File: src/rtl/mmio_uart_ctrl_pkg.sv
// -----------------------------------------------------------------------------
// mmio_uart_ctrl_pkg
// Shared constants for the memory-mapped IO controller: register word offsets
// within the IO region and bit positions inside the STATUS word.
// -----------------------------------------------------------------------------
package mmio_uart_ctrl_pkg;

   // Register word offsets (decoded from mem_adr[ADDR_W+1:2]).
   localparam int unsigned ADR_STATUS   = 0;
   localparam int unsigned ADR_RX_DATA  = 1;
   localparam int unsigned ADR_TX_DATA  = 2;
   localparam int unsigned ADR_CYCLE    = 4;
   localparam int unsigned ADR_INSTR    = 5;
   localparam int unsigned ADR_CNT_RST  = 6;
   localparam int unsigned ADR_IRQ_EN   = 7;
   localparam int unsigned ADR_STAT_CLR = 8;

   // STATUS word layout.
   localparam int unsigned ST_TX_NOT_FULL  = 0;
   localparam int unsigned ST_RX_NOT_EMPTY = 1;
   localparam int unsigned ST_TX_DROP      = 2;
   localparam int unsigned ST_TX_CNT_LSB   = 8;
   localparam int unsigned ST_RX_CNT_LSB   = 16;
   localparam int unsigned ST_CNT_W        = 8;

endpackage

File: src/rtl/mmio_uart_ctrl_if.sv
// -----------------------------------------------------------------------------
// mmio_uart_ctrl_if
// CPU memory-stage side of the IO controller.
//   io_sel  access targets the IO region this cycle
//   rd_en   load request (qualified by io_sel)
//   wea     byte write enables (any bit set with io_sel = store)
//   adr     word address
//   din     store data
//   dout    registered load data, back to the core's load mux
// master = the core, slave = the IO controller.
// -----------------------------------------------------------------------------
interface mmio_uart_ctrl_if #(
   parameter int unsigned ADDR_W = 5,
   parameter int unsigned XLEN   = 32
);
   logic              io_sel;
   logic              rd_en;
   logic [3:0]        wea;
   logic [ADDR_W-1:0] adr;
   logic [XLEN-1:0]   din;
   logic [XLEN-1:0]   dout;

   modport master (output io_sel, rd_en, wea, adr, din, input dout);
   modport slave  (input io_sel, rd_en, wea, adr, din, output dout);
endinterface

File: src/rtl/sync_fifo.sv
// -----------------------------------------------------------------------------
// sync_fifo
// Single-clock FIFO with a registered occupancy count.
//   clk, rst  clock / asynchronous active-low reset (empties the FIFO)
//   push      write wdata; accepted when not full, or when a pop happens
//             in the same cycle
//   pop       remove head entry; ignored while empty
//   full      count == DEPTH
//   empty     count == 0
//   count     entries held, width clog2(DEPTH)+1
//   head      oldest entry (undefined while empty)
// DEPTH must be a power of two so the pointers wrap by natural overflow.
// -----------------------------------------------------------------------------
module sync_fifo #(
   parameter int unsigned WIDTH = 8,
   parameter int unsigned DEPTH = 8
) (
   input  logic                   clk,
   input  logic                   rst,
   input  logic                   push,
   input  logic                   pop,
   input  logic [WIDTH-1:0]       wdata,
   output logic                   full,
   output logic                   empty,
   output logic [$clog2(DEPTH):0] count,
   output logic [WIDTH-1:0]       head
);

   localparam int unsigned PTR_W = $clog2(DEPTH);
   localparam int unsigned CW    = PTR_W + 1;

   logic [WIDTH-1:0] mem_q [DEPTH];
   logic [PTR_W-1:0] wr_ptr_q, wr_ptr_d;
   logic [PTR_W-1:0] rd_ptr_q, rd_ptr_d;
   logic [CW-1:0]    count_q, count_d;
   logic             do_push, do_pop;

   assign full    = (count_q == CW'(DEPTH));
   assign empty   = (count_q == '0);
   assign count   = count_q;
   assign head    = mem_q[rd_ptr_q];

   // When full, a same-cycle pop frees the slot the push is about to overwrite;
   // the popped value has already been consumed combinationally from head.
   assign do_pop  = pop & ~empty;
   assign do_push = push & (~full | do_pop);

   // NOTE: every always_comb output gets a default first so no latch is inferred.
   always_comb begin
      wr_ptr_d = wr_ptr_q;
      rd_ptr_d = rd_ptr_q;
      count_d  = count_q;
      if (do_push) wr_ptr_d = wr_ptr_q + PTR_W'(1);
      if (do_pop)  rd_ptr_d = rd_ptr_q + PTR_W'(1);
      case ({do_push, do_pop})
         2'b10:   count_d = count_q + CW'(1);
         2'b01:   count_d = count_q - CW'(1);
         default: count_d = count_q;
      endcase
   end

   // NOTE: sequential state uses non-blocking assignments so every register
   // samples the pre-edge value of its inputs.
   always_ff @(posedge clk or negedge rst) begin
      if (!rst) begin
         wr_ptr_q <= '0;
         rd_ptr_q <= '0;
         count_q  <= '0;
      end else begin
         wr_ptr_q <= wr_ptr_d;
         rd_ptr_q <= rd_ptr_d;
         count_q  <= count_d;
      end
   end

   // NOTE: storage is deliberately not reset; the pointers define which
   // entries are valid, so resetting the array would only cost flops.
   always_ff @(posedge clk) begin
      if (do_push) mem_q[wr_ptr_q] <= wdata;
   end

endmodule

File: src/rtl/mmio_uart_ctrl.sv
// -----------------------------------------------------------------------------
// mmio_uart_ctrl
// Memory-mapped IO controller for the Riscv151 SoC (0x8000_0000 region).
//   clk, rst     clock / asynchronous active-low reset
//   bus          CPU access port (io_sel, rd_en, wea, adr, din -> dout)
//   instr_valid  one-cycle pulse per retired instruction
//   tx_data/tx_valid/tx_ready  byte stream to the UART transmitter
//   rx_data/rx_valid/rx_ready  byte stream from the UART receiver
//   irq          RX interrupt: irq_en & RX FIFO non-empty
// Loads return one cycle later in dout, reflecting state in the request
// cycle; an RX_DATA load pops the RX FIFO on that same edge.
// -----------------------------------------------------------------------------
module mmio_uart_ctrl
   import mmio_uart_ctrl_pkg::*;
#(
   parameter int unsigned XLEN       = 32,
   parameter int unsigned ADDR_W     = 5,
   parameter int unsigned FIFO_DEPTH = 8,
   parameter int unsigned CNT_W      = 32
) (
   input  logic                 clk,
   input  logic                 rst,
   mmio_uart_ctrl_if.slave      bus,
   input  logic                 instr_valid,
   output logic [7:0]           tx_data,
   output logic                 tx_valid,
   input  logic                 tx_ready,
   input  logic [7:0]           rx_data,
   input  logic                 rx_valid,
   output logic                 rx_ready,
   output logic                 irq
);

   localparam int unsigned FIFO_CW = $clog2(FIFO_DEPTH) + 1;

   // Access decode
   logic [ADDR_W-1:0] adr;
   logic              acc_rd, acc_wr;
   logic              tx_push, rx_pop, cnt_clr, irq_en_wr, stat_clr;

   assign adr       = bus.adr;
   assign acc_rd    = bus.io_sel & bus.rd_en;
   assign acc_wr    = bus.io_sel & (|bus.wea);
   assign tx_push   = acc_wr & bus.wea[0] & (adr == ADDR_W'(ADR_TX_DATA));
   assign cnt_clr   = acc_wr & (adr == ADDR_W'(ADR_CNT_RST));
   assign irq_en_wr = acc_wr & (adr == ADDR_W'(ADR_IRQ_EN));
   assign stat_clr  = acc_wr & (adr == ADDR_W'(ADR_STAT_CLR));

   // Only the low byte of store data is ever consumed.
   logic unused_din;
   assign unused_din = ^bus.din[XLEN-1:8];

   // FIFOs
   logic               tx_full, tx_empty, tx_pop;
   logic [FIFO_CW-1:0] tx_count;
   logic [7:0]         tx_head;
   logic               rx_full, rx_empty, rx_push;
   logic [FIFO_CW-1:0] rx_count;
   logic [7:0]         rx_head;

   assign tx_pop  = ~tx_empty & tx_ready;
   assign rx_push = rx_valid & ~rx_full;
   assign rx_pop  = acc_rd & (adr == ADDR_W'(ADR_RX_DATA)) & ~rx_empty;

   sync_fifo #(.WIDTH(8), .DEPTH(FIFO_DEPTH)) u_tx_fifo (
      .clk   (clk),
      .rst   (rst),
      .push  (tx_push),
      .pop   (tx_pop),
      .wdata (bus.din[7:0]),
      .full  (tx_full),
      .empty (tx_empty),
      .count (tx_count),
      .head  (tx_head)
   );

   sync_fifo #(.WIDTH(8), .DEPTH(FIFO_DEPTH)) u_rx_fifo (
      .clk   (clk),
      .rst   (rst),
      .push  (rx_push),
      .pop   (rx_pop),
      .wdata (rx_data),
      .full  (rx_full),
      .empty (rx_empty),
      .count (rx_count),
      .head  (rx_head)
   );

   // Architectural registers
   logic [XLEN-1:0]  dout_q, dout_d;
   logic [CNT_W-1:0] cycle_q, cycle_d;
   logic [CNT_W-1:0] instr_q, instr_d;
   logic             irq_en_q, irq_en_d;
   logic             tx_drop_q, tx_drop_d;

   logic [XLEN-1:0] status;
   logic [XLEN-1:0] rd_val;

   always_comb begin
      status                                   = '0;
      status[ST_TX_NOT_FULL]                   = ~tx_full;
      status[ST_RX_NOT_EMPTY]                  = ~rx_empty;
      status[ST_TX_DROP]                       = tx_drop_q;
      status[ST_TX_CNT_LSB +: ST_CNT_W]        = ST_CNT_W'(tx_count);
      status[ST_RX_CNT_LSB +: ST_CNT_W]        = ST_CNT_W'(rx_count);
   end

   always_comb begin
      rd_val = '0;
      case (adr)
         ADDR_W'(ADR_STATUS):  rd_val = status;
         ADDR_W'(ADR_RX_DATA): rd_val = rx_empty ? '0 : XLEN'(rx_head);
         ADDR_W'(ADR_CYCLE):   rd_val = XLEN'(cycle_q);
         ADDR_W'(ADR_INSTR):   rd_val = XLEN'(instr_q);
         ADDR_W'(ADR_IRQ_EN):  rd_val = XLEN'(irq_en_q);
         default:              rd_val = '0;
      endcase
   end

   always_comb begin
      dout_d    = acc_rd ? rd_val : dout_q;
      // A clear wins over an increment in the same cycle.
      cycle_d   = cnt_clr ? '0 : cycle_q + CNT_W'(1);
      instr_d   = cnt_clr ? '0 : instr_q + CNT_W'(instr_valid);
      irq_en_d  = irq_en_wr ? bus.din[0] : irq_en_q;
      // A fresh drop in the same cycle as a clear stays visible.
      tx_drop_d = tx_drop_q;
      if (stat_clr) tx_drop_d = 1'b0;
      if (tx_push & tx_full & ~tx_pop) tx_drop_d = 1'b1;
   end

   always_ff @(posedge clk or negedge rst) begin
      if (!rst) begin
         dout_q    <= '0;
         cycle_q   <= '0;
         instr_q   <= '0;
         irq_en_q  <= 1'b0;
         tx_drop_q <= 1'b0;
      end else begin
         dout_q    <= dout_d;
         cycle_q   <= cycle_d;
         instr_q   <= instr_d;
         irq_en_q  <= irq_en_d;
         tx_drop_q <= tx_drop_d;
      end
   end

   assign bus.dout = dout_q;
   assign tx_data  = tx_head;
   assign tx_valid = ~tx_empty;
   assign rx_ready = ~rx_full;
   assign irq      = irq_en_q & ~rx_empty;

endmodule

File: src/flat_wrapper.sv
// flat-port wrapper written by rule: the top's interface ports become plain ports
module mmio_uart_ctrl_flat import mmio_uart_ctrl_pkg::*;
#(
   parameter int unsigned XLEN       = 32,
   parameter int unsigned ADDR_W     = 5,
   parameter int unsigned FIFO_DEPTH = 8,
   parameter int unsigned CNT_W      = 32
)
  (clk, rst, instr_valid, tx_data, tx_valid, tx_ready, rx_data, rx_valid, rx_ready, irq, bus_io_sel, bus_rd_en, bus_wea, bus_adr, bus_din, bus_dout);
  mmio_uart_ctrl_if #(.ADDR_W(ADDR_W), .XLEN(XLEN)) bus_i ();
  input  logic clk;
  input  logic rst;
  input  logic instr_valid;
  output logic [7:0] tx_data;
  output logic tx_valid;
  input  logic tx_ready;
  input  logic [7:0] rx_data;
  input  logic rx_valid;
  output logic rx_ready;
  output logic irq;
  input wire logic [$bits(bus_i.io_sel)-1:0] bus_io_sel;
  input wire logic [$bits(bus_i.rd_en)-1:0] bus_rd_en;
  input wire logic [$bits(bus_i.wea)-1:0] bus_wea;
  input wire logic [$bits(bus_i.adr)-1:0] bus_adr;
  input wire logic [$bits(bus_i.din)-1:0] bus_din;
  output wire logic [$bits(bus_i.dout)-1:0] bus_dout;
  assign bus_i.io_sel = bus_io_sel;
  assign bus_i.rd_en = bus_rd_en;
  assign bus_i.wea = bus_wea;
  assign bus_i.adr = bus_adr;
  assign bus_i.din = bus_din;
  assign bus_dout = bus_i.dout;
  mmio_uart_ctrl #(.XLEN(XLEN), .ADDR_W(ADDR_W), .FIFO_DEPTH(FIFO_DEPTH), .CNT_W(CNT_W)) u_core (.clk(clk), .rst(rst), .bus(bus_i), .instr_valid(instr_valid), .tx_data(tx_data), .tx_valid(tx_valid), .tx_ready(tx_ready), .rx_data(rx_data), .rx_valid(rx_valid), .rx_ready(rx_ready), .irq(irq));
endmodule
File: config.mk
export PLATFORM = ihp-sg13g2
export DESIGN_NAME = mmio_uart_ctrl_flat
export DESIGN_NICKNAME = d
export VERILOG_FILES = /design/src/rtl/mmio_uart_ctrl_pkg.sv /design/src/rtl/mmio_uart_ctrl_if.sv /design/src/rtl/sync_fifo.sv /design/src/rtl/mmio_uart_ctrl.sv /design/src/flat_wrapper.sv
export SDC_FILE = /design/constraint.sdc
export NUM_CORES = 1
export LEC_CHECK = 0
export BUFFER_PORTS_ARGS = -buffer_cell sg13g2_buf_1
export CAP_MARGIN = 20
export CORE_MARGIN = 22
export CORE_UTILIZATION = 45
export DETAILED_ROUTE_END_ITERATION = 10
export PLACE_DENSITY = 0.69
export SYNTH_ARGS = -nofsm -noshare
export SYNTH_HDL_FRONTEND = slang
export SYNTH_SLANG_ARGS = --single-unit
File: constraint.sdc
create_clock -name clk -period 3.9 [get_ports clk]
set_input_delay 0.195 -clock clk [delete_from_list [all_inputs] [get_ports clk]]
set_output_delay 0.195 -clock clk [all_outputs]
set_load 0.02 [all_outputs]
# Word-level counts from Yosys, hierarchy flattened
# Memories as Yosys holds them, arrays and structs flattened.
# Index checks and enable logic that the tools add are counted.
# word_totals
latchBits	0
n_memories	2
romBits	0
ramBits	128
register_bits	118
wordCells	80
in_bits	56
out_inout_bits	43
# memory_table
name	words	width	rd	rd_ports_with_merged_regs	write_ports	line	source
u_core.u_rx_fifo.mem_q	8	8	1	0	1	sync_fifo.sv:32	logic [WIDTH-1:0] mem_q [DEPTH];
u_core.u_tx_fifo.mem_q	8	8	1	0	1	sync_fifo.sv:32	
# op_classes
n_eq_ne	13
div_mod_pow	0
bitwise_logic	25
addsub	10
mux	12
mul	0
n_reduce_logical	7
shifts	0
n_lt_le_gt_ge	0
# ops
op	n
32-bit one-hot mux with 5 select lines	1
32-bit 2-to-1 mux	2
32-bit by 1-bit adder with 32-bit output	1
32-bit by 1-bit adder with 32-bit output, second input constant	1
5-bit by 3-bit == test with 1-bit output, second input constant	4
1-bit AND	18
4-bit one-hot mux with 2 select lines	2
3-bit by 1-bit adder with 3-bit output, second input constant	4
4-bit by 1-bit adder with 4-bit output, second input constant	2
4-bit == test, second input constant	2
4-bit zero test	2
8-bit 2-to-1 mux	1
4-bit by 1-bit subtractor with 4-bit output, second input constant	2
1-bit 2-to-1 mux	6
2-bit nonzero test	3
5-bit by 1-bit == test with 1-bit output, second input constant	1
5-bit by 2-bit == test with 1-bit output, second input constant	1
5-bit by 4-bit == test with 1-bit output, second input constant	1
5-bit zero test	1
1-bit NOT	5
2-bit by 1-bit == test with 1-bit output, second input constant	2
2-bit == test, second input constant	2
4-bit OR reduction	1
1-bit OR	2

# Longest topological paths before layout
# Gate-level depths: netlist of run 1.
# depth
depth_word	8
mapped_depth	9
depth_no_buf	5

# Hierarchy
# Synthesis of run 1 repeated with hierarchy kept, for this count alone.
# unflattened
hier_cells	1111
hier_area_um2	23183.5
# modules_own_cells
mod	cells_each	instances	area_per_inst_um2	seq_area_each_um2
sync_fifo	244	2	6490.0	3625.2
mmio_uart_ctrl	623	1	10203.5	4800.9

# Least setup slack after synthesis of run 1
# No wires, ideal clock.
# synth_path
path_type	reg2reg
startpoint	reg u_core.instr_q[0]
endpoint	reg u_core.instr_q[21]
t_required_ns	3.779
path_slack_ns	2.656
arrival_time_ns	1.122
setup_time_ns	0.121
synth_period_minus_slack_ns	1.244
path_buffers	4
stages_incl_launch_ff	10
cell_sequence	dfrbpq_1 > buf_8 > and4_1 > buf_2 > and4_1 > buf_2 > buf_2 > nand4_1 > xor2_1 > nor2_1
# synth_between
elab_chain_len	2
# synth_lines
element	line	source
start: declaration	mmio_uart_ctrl.sv:92	logic [CNT_W-1:0] instr_q, instr_d;
start signal: assignment	mmio_uart_ctrl.sv:142	instr_q <= instr_d;
32-bit by 1-bit adder with 32-bit output	mmio_uart_ctrl.sv:124	instr_d = cnt_clr ? '0 : instr_q + CNT_W'(instr_valid);
32-bit 2-to-1 mux	mmio_uart_ctrl.sv:124	
named net u_core.instr_d[21]	mmio_uart_ctrl.sv:92	
# The timed path passes the listed nets, and every way through them passes these cells.
# A chain may end at the register's enable or synchronous reset.

# Worst setup path after layout of run 1
# layout_path
startpoint	reg u_core.u_tx_fifo.rd_ptr_q[0]
endpoint	out tx_data[0]
# layout_between
elab_chain_len	1
# layout_lines
element	line	source
start: declaration	sync_fifo.sv:34	logic [PTR_W-1:0] rd_ptr_q, rd_ptr_d;
start signal: assignment	sync_fifo.sv:71	rd_ptr_q <= rd_ptr_d;
memory read 8 x 8 bit	n/a	
end: declaration	flat_wrapper.sv:14	output logic [7:0] tx_data;
# Every way passes these cells.

==> flow_metrics.env, run 1 <==
export IMPL_status="complete, no violations"
export IMPL_drv_fanout=0
export IMPL_fillerInstances=2518
export IMPL_peakVddDrop_uv=6010
export IMPL_hold_viol=0
export IMPL_total_leakage_power_nw=1580
export IMPL_gp_congestion=0.503
export IMPL_cts_hold_buf=0
export IMPL_synth_xor_area_share_pct=4.89
export IMPL_dpl_hpwl_mm=27.1
export IMPL_tap_cells=0
export IMPL_period_minus_slack_ps=2140
export IMPL_firstDrtPassIters=4
export IMPL_start_util_pct=45.9
export IMPL_max_freq_ghz=0.467
export IMPL_min_path_type="primary input to register"
export IMPL_grt_pass1_wl_mm=57.7
export IMPL_relSlewSlack_pct=60.6
export IMPL_ys_warn_count=1
export IMPL_grt_max_degree=9
export IMPL_cts_buffers_inserted=40
export IMPL_cts_resized=0
export IMPL_fin_crit_sh_pct=54.9
export IMPL_n_antenna_cell=0
export IMPL_seq_area_frac_synth_pct=55.6
export IMPL_fin_util_pct=51.6
export IMPL_required_ps=3700
export IMPL_netlist_area_leader_share_pct=55.6
export IMPL_multi_input_area_mm2=0.00857
export IMPL_yosysTopAreaCell="dfrbpq_1"
export IMPL_grt_remaining_overflow=0
export IMPL_seq_area_mm2=0.0121
export IMPL_critPathLaunchType="register"
export IMPL_path_class="register to output pin"
export IMPL_routedWlPerCell_um=30.4
export IMPL_max_cap_violations=0
export IMPL_power_density_mw_per_mm2=313
export IMPL_fp_dieW_um=264
export IMPL_drt_iter0_drc=421
export IMPL_root_buffer="buf_8"
export IMPL_syn_area_mm2=0.0217
export IMPL_synth_avg_cell_area_um2=21.6
export IMPL_finalClockSkew_ps=9.45
export IMPL_syn_inst=1004
export IMPL_rsz0062_at_grt="false"
export IMPL_ys_ff_latch=246
export IMPL_ys_flop_type="dfrbpq_1"
export IMPL_clockBufferDepth=3
export IMPL_slew_violations=0
export IMPL_synth_comb_area_leader="multiplexers"
export IMPL_worstMarginPinSlew_ps=989
export IMPL_synthDistinctLibCells=34
export IMPL_die_h_um=264
export IMPL_path_clk_slew_ps=20
export IMPL_track_usage_pct=7.07
export IMPL_clk_latency_ps=290
export IMPL_route_detailed_drc=0
export IMPL_finalSetupViolations=0
export IMPL_final_antenna_net_count=0
export IMPL_cp_end_kind="output pin"
export IMPL_wl_mm=37.0
export IMPL_cts_tree="done"
export IMPL_synthTopCellsByArea="dfrbpq_1 (56%), mux2_1 (12%), mux4_1 (5.6%)"
export IMPL_cp_max_fo=8
export IMPL_core_mm2=0.0473
export IMPL_synth_mux_area_share_pct=18.1
export IMPL_cts_setup_buffers=0
export IMPL_synth_compound_gate_area_share_pct=4.80
export IMPL_io_pins=99
export IMPL_tns_ps=0
export IMPL_vias=7817
export IMPL_drive_gt1_share_pct=3.95
export IMPL_yosysMostFrequentCell="dfrbpq_1"
export IMPL_finish_net_count=1271
export IMPL_worst_ep_arrival_time_ps=1950
export IMPL_areaGrowthSynthToFinish_pct=12.5
export IMPL_antenna_found_initial=0
export IMPL_synth_simple_area_share_pct=11.8
export IMPL_row_count=57
export IMPL_grt_pass1_vias=8136
export IMPL_clkSinkCount=246
export IMPL_io_buffers=74
export IMPL_h_tree_depth=3
export IMPL_routed_via_density=6.43
export IMPL_synth_common_cells="dfrbpq_1 (246), mux2_1 (148), nor2_1 (71)"
export IMPL_die_area_mm2=0.0694
## critical path, cell delays in order, from the launching register on
cell and delay, ps:
dfrbpq_1 380, buf_1 350, buf_1 340, mux4_1 310
mux2_1 140, buf_1 130
## power by group
| group | total (mW) | internal (mW) | switching [mW] |
|---|---|---|---|
| Sequential | 4.46 | 4.16 | 0.299 |
| Combinational | 1.09 | 0.677 | 0.412 |
| Clock | 2.09 | 1.36 | 0.726 |
## cell usage in the layout (no fill, tap or decap), types with 32 or more instances in the layout
master	count
a22oi_1	34
buf_1	145
buf_16	32
dfrbpq_1	246
mux2_1	148
mux4_1	32
nand2_1	59
nand3_1	40
nor2_1	71
tiehi	128
xor2_1	43
## stage by stage
stage               area (um2)  worst slack, ps  instances  power, mW  hold slack, ps
floorplan                22600             2660       1131       5.34             271
global placement         22700             1820       1173       5.55             271
detailed placement       22700             1780       1173       5.58             275
CTS                      24400             1700       1215       7.68            86.9
global route             24400             1630       1215       7.91            80.2
finish                   24400             1760       1215       7.64             107
## routing by layer
| layer | track usage [%] | up-vias | wire [um] |
|---|---|---|---|
| Metal1 | - | 4102 | - |
| Metal4 | 0.0941 | 0 | 899 |
| Metal2 | 17.8 | 3600 | 19400 |
| Metal3 | 11.1 | 115 | 16700 |
| Metal5 | 0 | - | 0 |
## layout make-up
type                       count  area share, %
tie                          128           3.81
clock buffer                  41           6.82
inverter                      21          0.469
multi-input combinational    633           35.2
sequential                   246           49.4
clock inverter                 1         0.0298
timing repair buffer         145           4.31
## flip-flops by register name, summed over array words and instances (netlist names), 3 cells and up
name / flops
u_core.u_rx_fifo.mem_q: 64
u_core.u_tx_fifo.mem_q: 64
u_core.bus.dout: 32
u_core.cycle_q: 32
u_core.instr_q: 32
u_core.u_rx_fifo.count: 4
u_core.u_tx_fifo.count: 4
u_core.u_rx_fifo.rd_ptr_q: 3
u_core.u_rx_fifo.wr_ptr_q: 3
u_core.u_tx_fifo.rd_ptr_q: 3
u_core.u_tx_fifo.wr_ptr_q: 3
## logic make-up after synthesis
group,count (synthesis)
compound gates,98
xor+xnor,73
buf+inv,124
flops,246
mux,181
other cells,1
simple gates,281
## path summary, 6_finish.rpt
path | start | endpoint | slack, ps | depth (start not counted)
min in group asynchronous | rst | u_core.instr_q[7]$_DFF_PN0_ | 270 | 1
min | bus_din[0] | u_core.u_tx_fifo.mem_q[0][0]$_DFFE_PP_ | 110 | 2
max in group asynchronous | rst | u_core.u_tx_fifo.wr_ptr_q[1]$_DFFE_PN0P_ | 2630 | 5
max | u_core.u_tx_fifo.rd_ptr_q[0]$_DFFE_PN0P_ | tx_data[0] | 1760 | 5
max reg2reg | u_core.u_tx_fifo.count[2]$_DFFE_PN0P_ | u_core.u_tx_fifo.mem_q[0][5]$_DFFE_PP_ | 1990 | 5
min reg2reg | u_core.bus.dout[12]$_DFFE_PN0P_ | u_core.bus.dout[12]$_DFFE_PN0P_ | 280 | 2
Note: power is estimated with default switching activity, not from simulation.
==> run 2: changes to the inputs <==
--- a/config.mk
+++ b/config.mk
@@ -10,7 +10,7 @@
 export CORE_MARGIN = 22
 export CORE_UTILIZATION = 45
 export DETAILED_ROUTE_END_ITERATION = 10
-export PLACE_DENSITY = 0.69
+export PLACE_DENSITY = 0.71
 export SYNTH_ARGS = -nofsm -noshare
 export SYNTH_HDL_FRONTEND = slang
 export SYNTH_SLANG_ARGS = --single-unit
==> constraint.sdc (replaced) <==
create_clock -name clk -period 1.7 [get_ports clk]
set_input_delay 0.085 -clock clk [delete_from_list [all_inputs] [get_ports clk]]
set_output_delay 0.085 -clock clk [all_outputs]
set_load 0.02 [all_outputs]
==> run 2 against run 1 <==
  * Power rose by 130%
  * Critical endpoint is now u_core.u_rx_fifo.mem_q[5][3]$_DFFE_PP_
  * Critical path type is now register to register
  * First-iteration DRC count decreased by 17%
  * Critical path depth unchanged
  * Register-to-register slack worse by 1900 ps
==> flow_metrics.env, run 2 (same netlist as run 1, synthesis figures left out) <==
export IMPL_design_area_mm2=0.0248
export IMPL_grt_pass1_vias=8391
export IMPL_io_pins=99
export IMPL_max_cap_violations=0
export IMPL_power_density_mw_per_mm2=710
export IMPL_routed_wl_metal3_mm=15.7
export IMPL_power_switching_mw=3.33
export IMPL_routedWlPerCell_um=29.7
export IMPL_clockBufferDepth=3
export IMPL_row_count=57
export IMPL_final_antenna_net_count=0
export IMPL_start_util_pct=45.9
export IMPL_cts_setup_buffers=0
export IMPL_fin_util_pct=52.5
export IMPL_root_buffer="buf_8"
export IMPL_cts_buffers_inserted=40
export IMPL_drive_gt1_share_pct=5.31
export IMPL_route_detailed_drc=0
export IMPL_sequentialPowerShare_pct=57.8
export IMPL_max_stage_delay_ps=770
export IMPL_vias=7951
export IMPL_reg_top3="u_core.u_rx_fifo.mem_q (64), u_core.u_tx_fifo.mem_q (64)"
export IMPL_crit_slowest_cell="nand4_1"
export IMPL_grt_max_degree=9
export IMPL_final_cell_mix="dfrbpq_1 (246), buf_1 (173), mux2_1 (148)"
export IMPL_areaGrowthSynthToFinish_pct=14.4
export IMPL_cts_tree="done"
export IMPL_cts_hold_buf=0
export IMPL_drv_fanout=0
export IMPL_cp_max_fo=8
export IMPL_drt_iter0_drc=348
export IMPL_dpl_hpwl_mm=27.8
export IMPL_rsz0062_at_grt="false"
export IMPL_gp_congestion=0.502
export IMPL_track_usage_pct=7.07
export IMPL_worst_ep_arrival_time_ps=1780
export IMPL_cp_end_kind="register"
export IMPL_h_tree_depth=3
export IMPL_clkSinkCount=246
export IMPL_die_area_mm2=0.0694
export IMPL_path_clk_slew_ps=30
export IMPL_n_antenna_cell=0
export IMPL_grt_pass1_wl_mm=57.7
export IMPL_die_h_um=264
export IMPL_firstDrtPassIters=4
export IMPL_tap_cells=0
export IMPL_cell_internal_pwr_mw=14.3
export IMPL_fp_dieW_um=264
export IMPL_combPwrFrac_pct=14.9
export IMPL_fillerInstances=2493
export IMPL_clk_latency_ps=290
export IMPL_finalClockSkew_ps=11.2
export IMPL_worstMarginPinSlew_ps=948
export IMPL_critPathLaunchType="register"
export IMPL_routed_via_density=6.31
export IMPL_slew_violations=0
export IMPL_relSlewSlack_pct=62.2
export IMPL_finish_net_count=1317
export IMPL_path_class="register to register"
export IMPL_cp_top_family="simple AND/OR/NAND/NOR gates"
export IMPL_status="complete, no violations"
export IMPL_hold_viol=0
export IMPL_max_freq_ghz=0.618
export IMPL_finalSetupViolations=0
export IMPL_metal4_wirelength_um=727
export IMPL_antenna_found_initial=0
export IMPL_required_ps=1860
export IMPL_wl_mm=37.4
export IMPL_clkPwrFrac_pct=27.3
export IMPL_path_buf_inv=1
export IMPL_wl_metal2_mm=21.1
export IMPL_post_dp_cell_area_mm2=0.0231
export IMPL_peakVddDrop_uv=12100
export IMPL_io_buffers=74
export IMPL_period_minus_slack_ps=1620
export IMPL_core_mm2=0.0473
export IMPL_swShare_pct=18.9
export IMPL_grt_remaining_overflow=0
export IMPL_fin_crit_sh_pct=95.1
export IMPL_final_common_cell="dfrbpq_1"
export IMPL_min_path_type="primary input to register"
export IMPL_total_leakage_power_nw=1560
export IMPL_worstPathCellList="nor3_1 > buf_1 > a21oi_2 > nand4_1 > mux2_1"
## run 2: worst paths after layout
path | startpoint | depth (start not counted) | slack (ps) | to
max | u_core.u_rx_fifo.count[0]$_DFFE_PN0P_ | 5 | 80 | u_core.u_rx_fifo.mem_q[5][3]$_DFFE_PP_
min | bus_din[0] | 2 | 30 | u_core.irq_en_q$_DFFE_PN0P_
max reg2reg | u_core.u_rx_fifo.count[0]$_DFFE_PN0P_ | 5 | 80 | u_core.u_rx_fifo.mem_q[5][3]$_DFFE_PP_
min reg2reg | u_core.bus.dout[27]$_DFFE_PN0P_ | 2 | 280 | u_core.bus.dout[27]$_DFFE_PN0P_
max in group asynchronous | rst | 4 | 1000 | u_core.cycle_q[10]$_DFF_PN0_
min in group asynchronous | rst | 2 | 340 | u_core.cycle_q[25]$_DFF_PN0_
## run 2: metal layers
metal	vias up	part of all wire [%]	GRT usage, %
Metal4	0	1.9	0.119
Metal1	4179	-	-
Metal2	3651	56	18.4
Metal3	121	42	10.6
Metal5	-	0	0
## run 2: repair_timing
action                                 4_1_cts  5_1_grt
endpoints found under the hold margin        0        0
setup endpoints to repair                    8        0
gates resized for setup                      1        0
## run 2: power groups by stage
stage | Combinational [mW] | Sequential, mW | Clock (mW)
5_1_grt | 2.83 | 10.3 | 5.04
4_1_cts | 2.64 | 10.2 | 4.85
2_1_floorplan | 2.32 | 9.93 | 0
6_report | 2.62 | 10.2 | 4.81
3_3_place_gp | 2.56 | 10.2 | 0
3_5_place_dp | 2.62 | 10.2 | 0
## run 2: layout make-up
class                      count  area, um2  share of cell area [%]
tie                          128        929                    3.75
clock buffer                  41       1660                    6.71
clock inverter                 1       7.26                  0.0293
multi-input combinational    633       8590                    34.6
sequential                   246      12100                    48.6
inverter                      21        114                   0.461
timing repair buffer         191       1440                    5.82
## run 2: stage by stage
stage	hold WS (ps)	setup slack (ps)	std cells	power, mW	TNS, ps
after floorplan	182	456	1131	12.2	0
after global placement	272	-37.1	1219	12.8	-281
after detailed placement	274	-48.9	1219	12.9	-338
after CTS	20.2	92.2	1261	17.7	0
after global routing	37.9	17.0	1261	18.2	0
final	28.3	83.0	1261	17.6	0
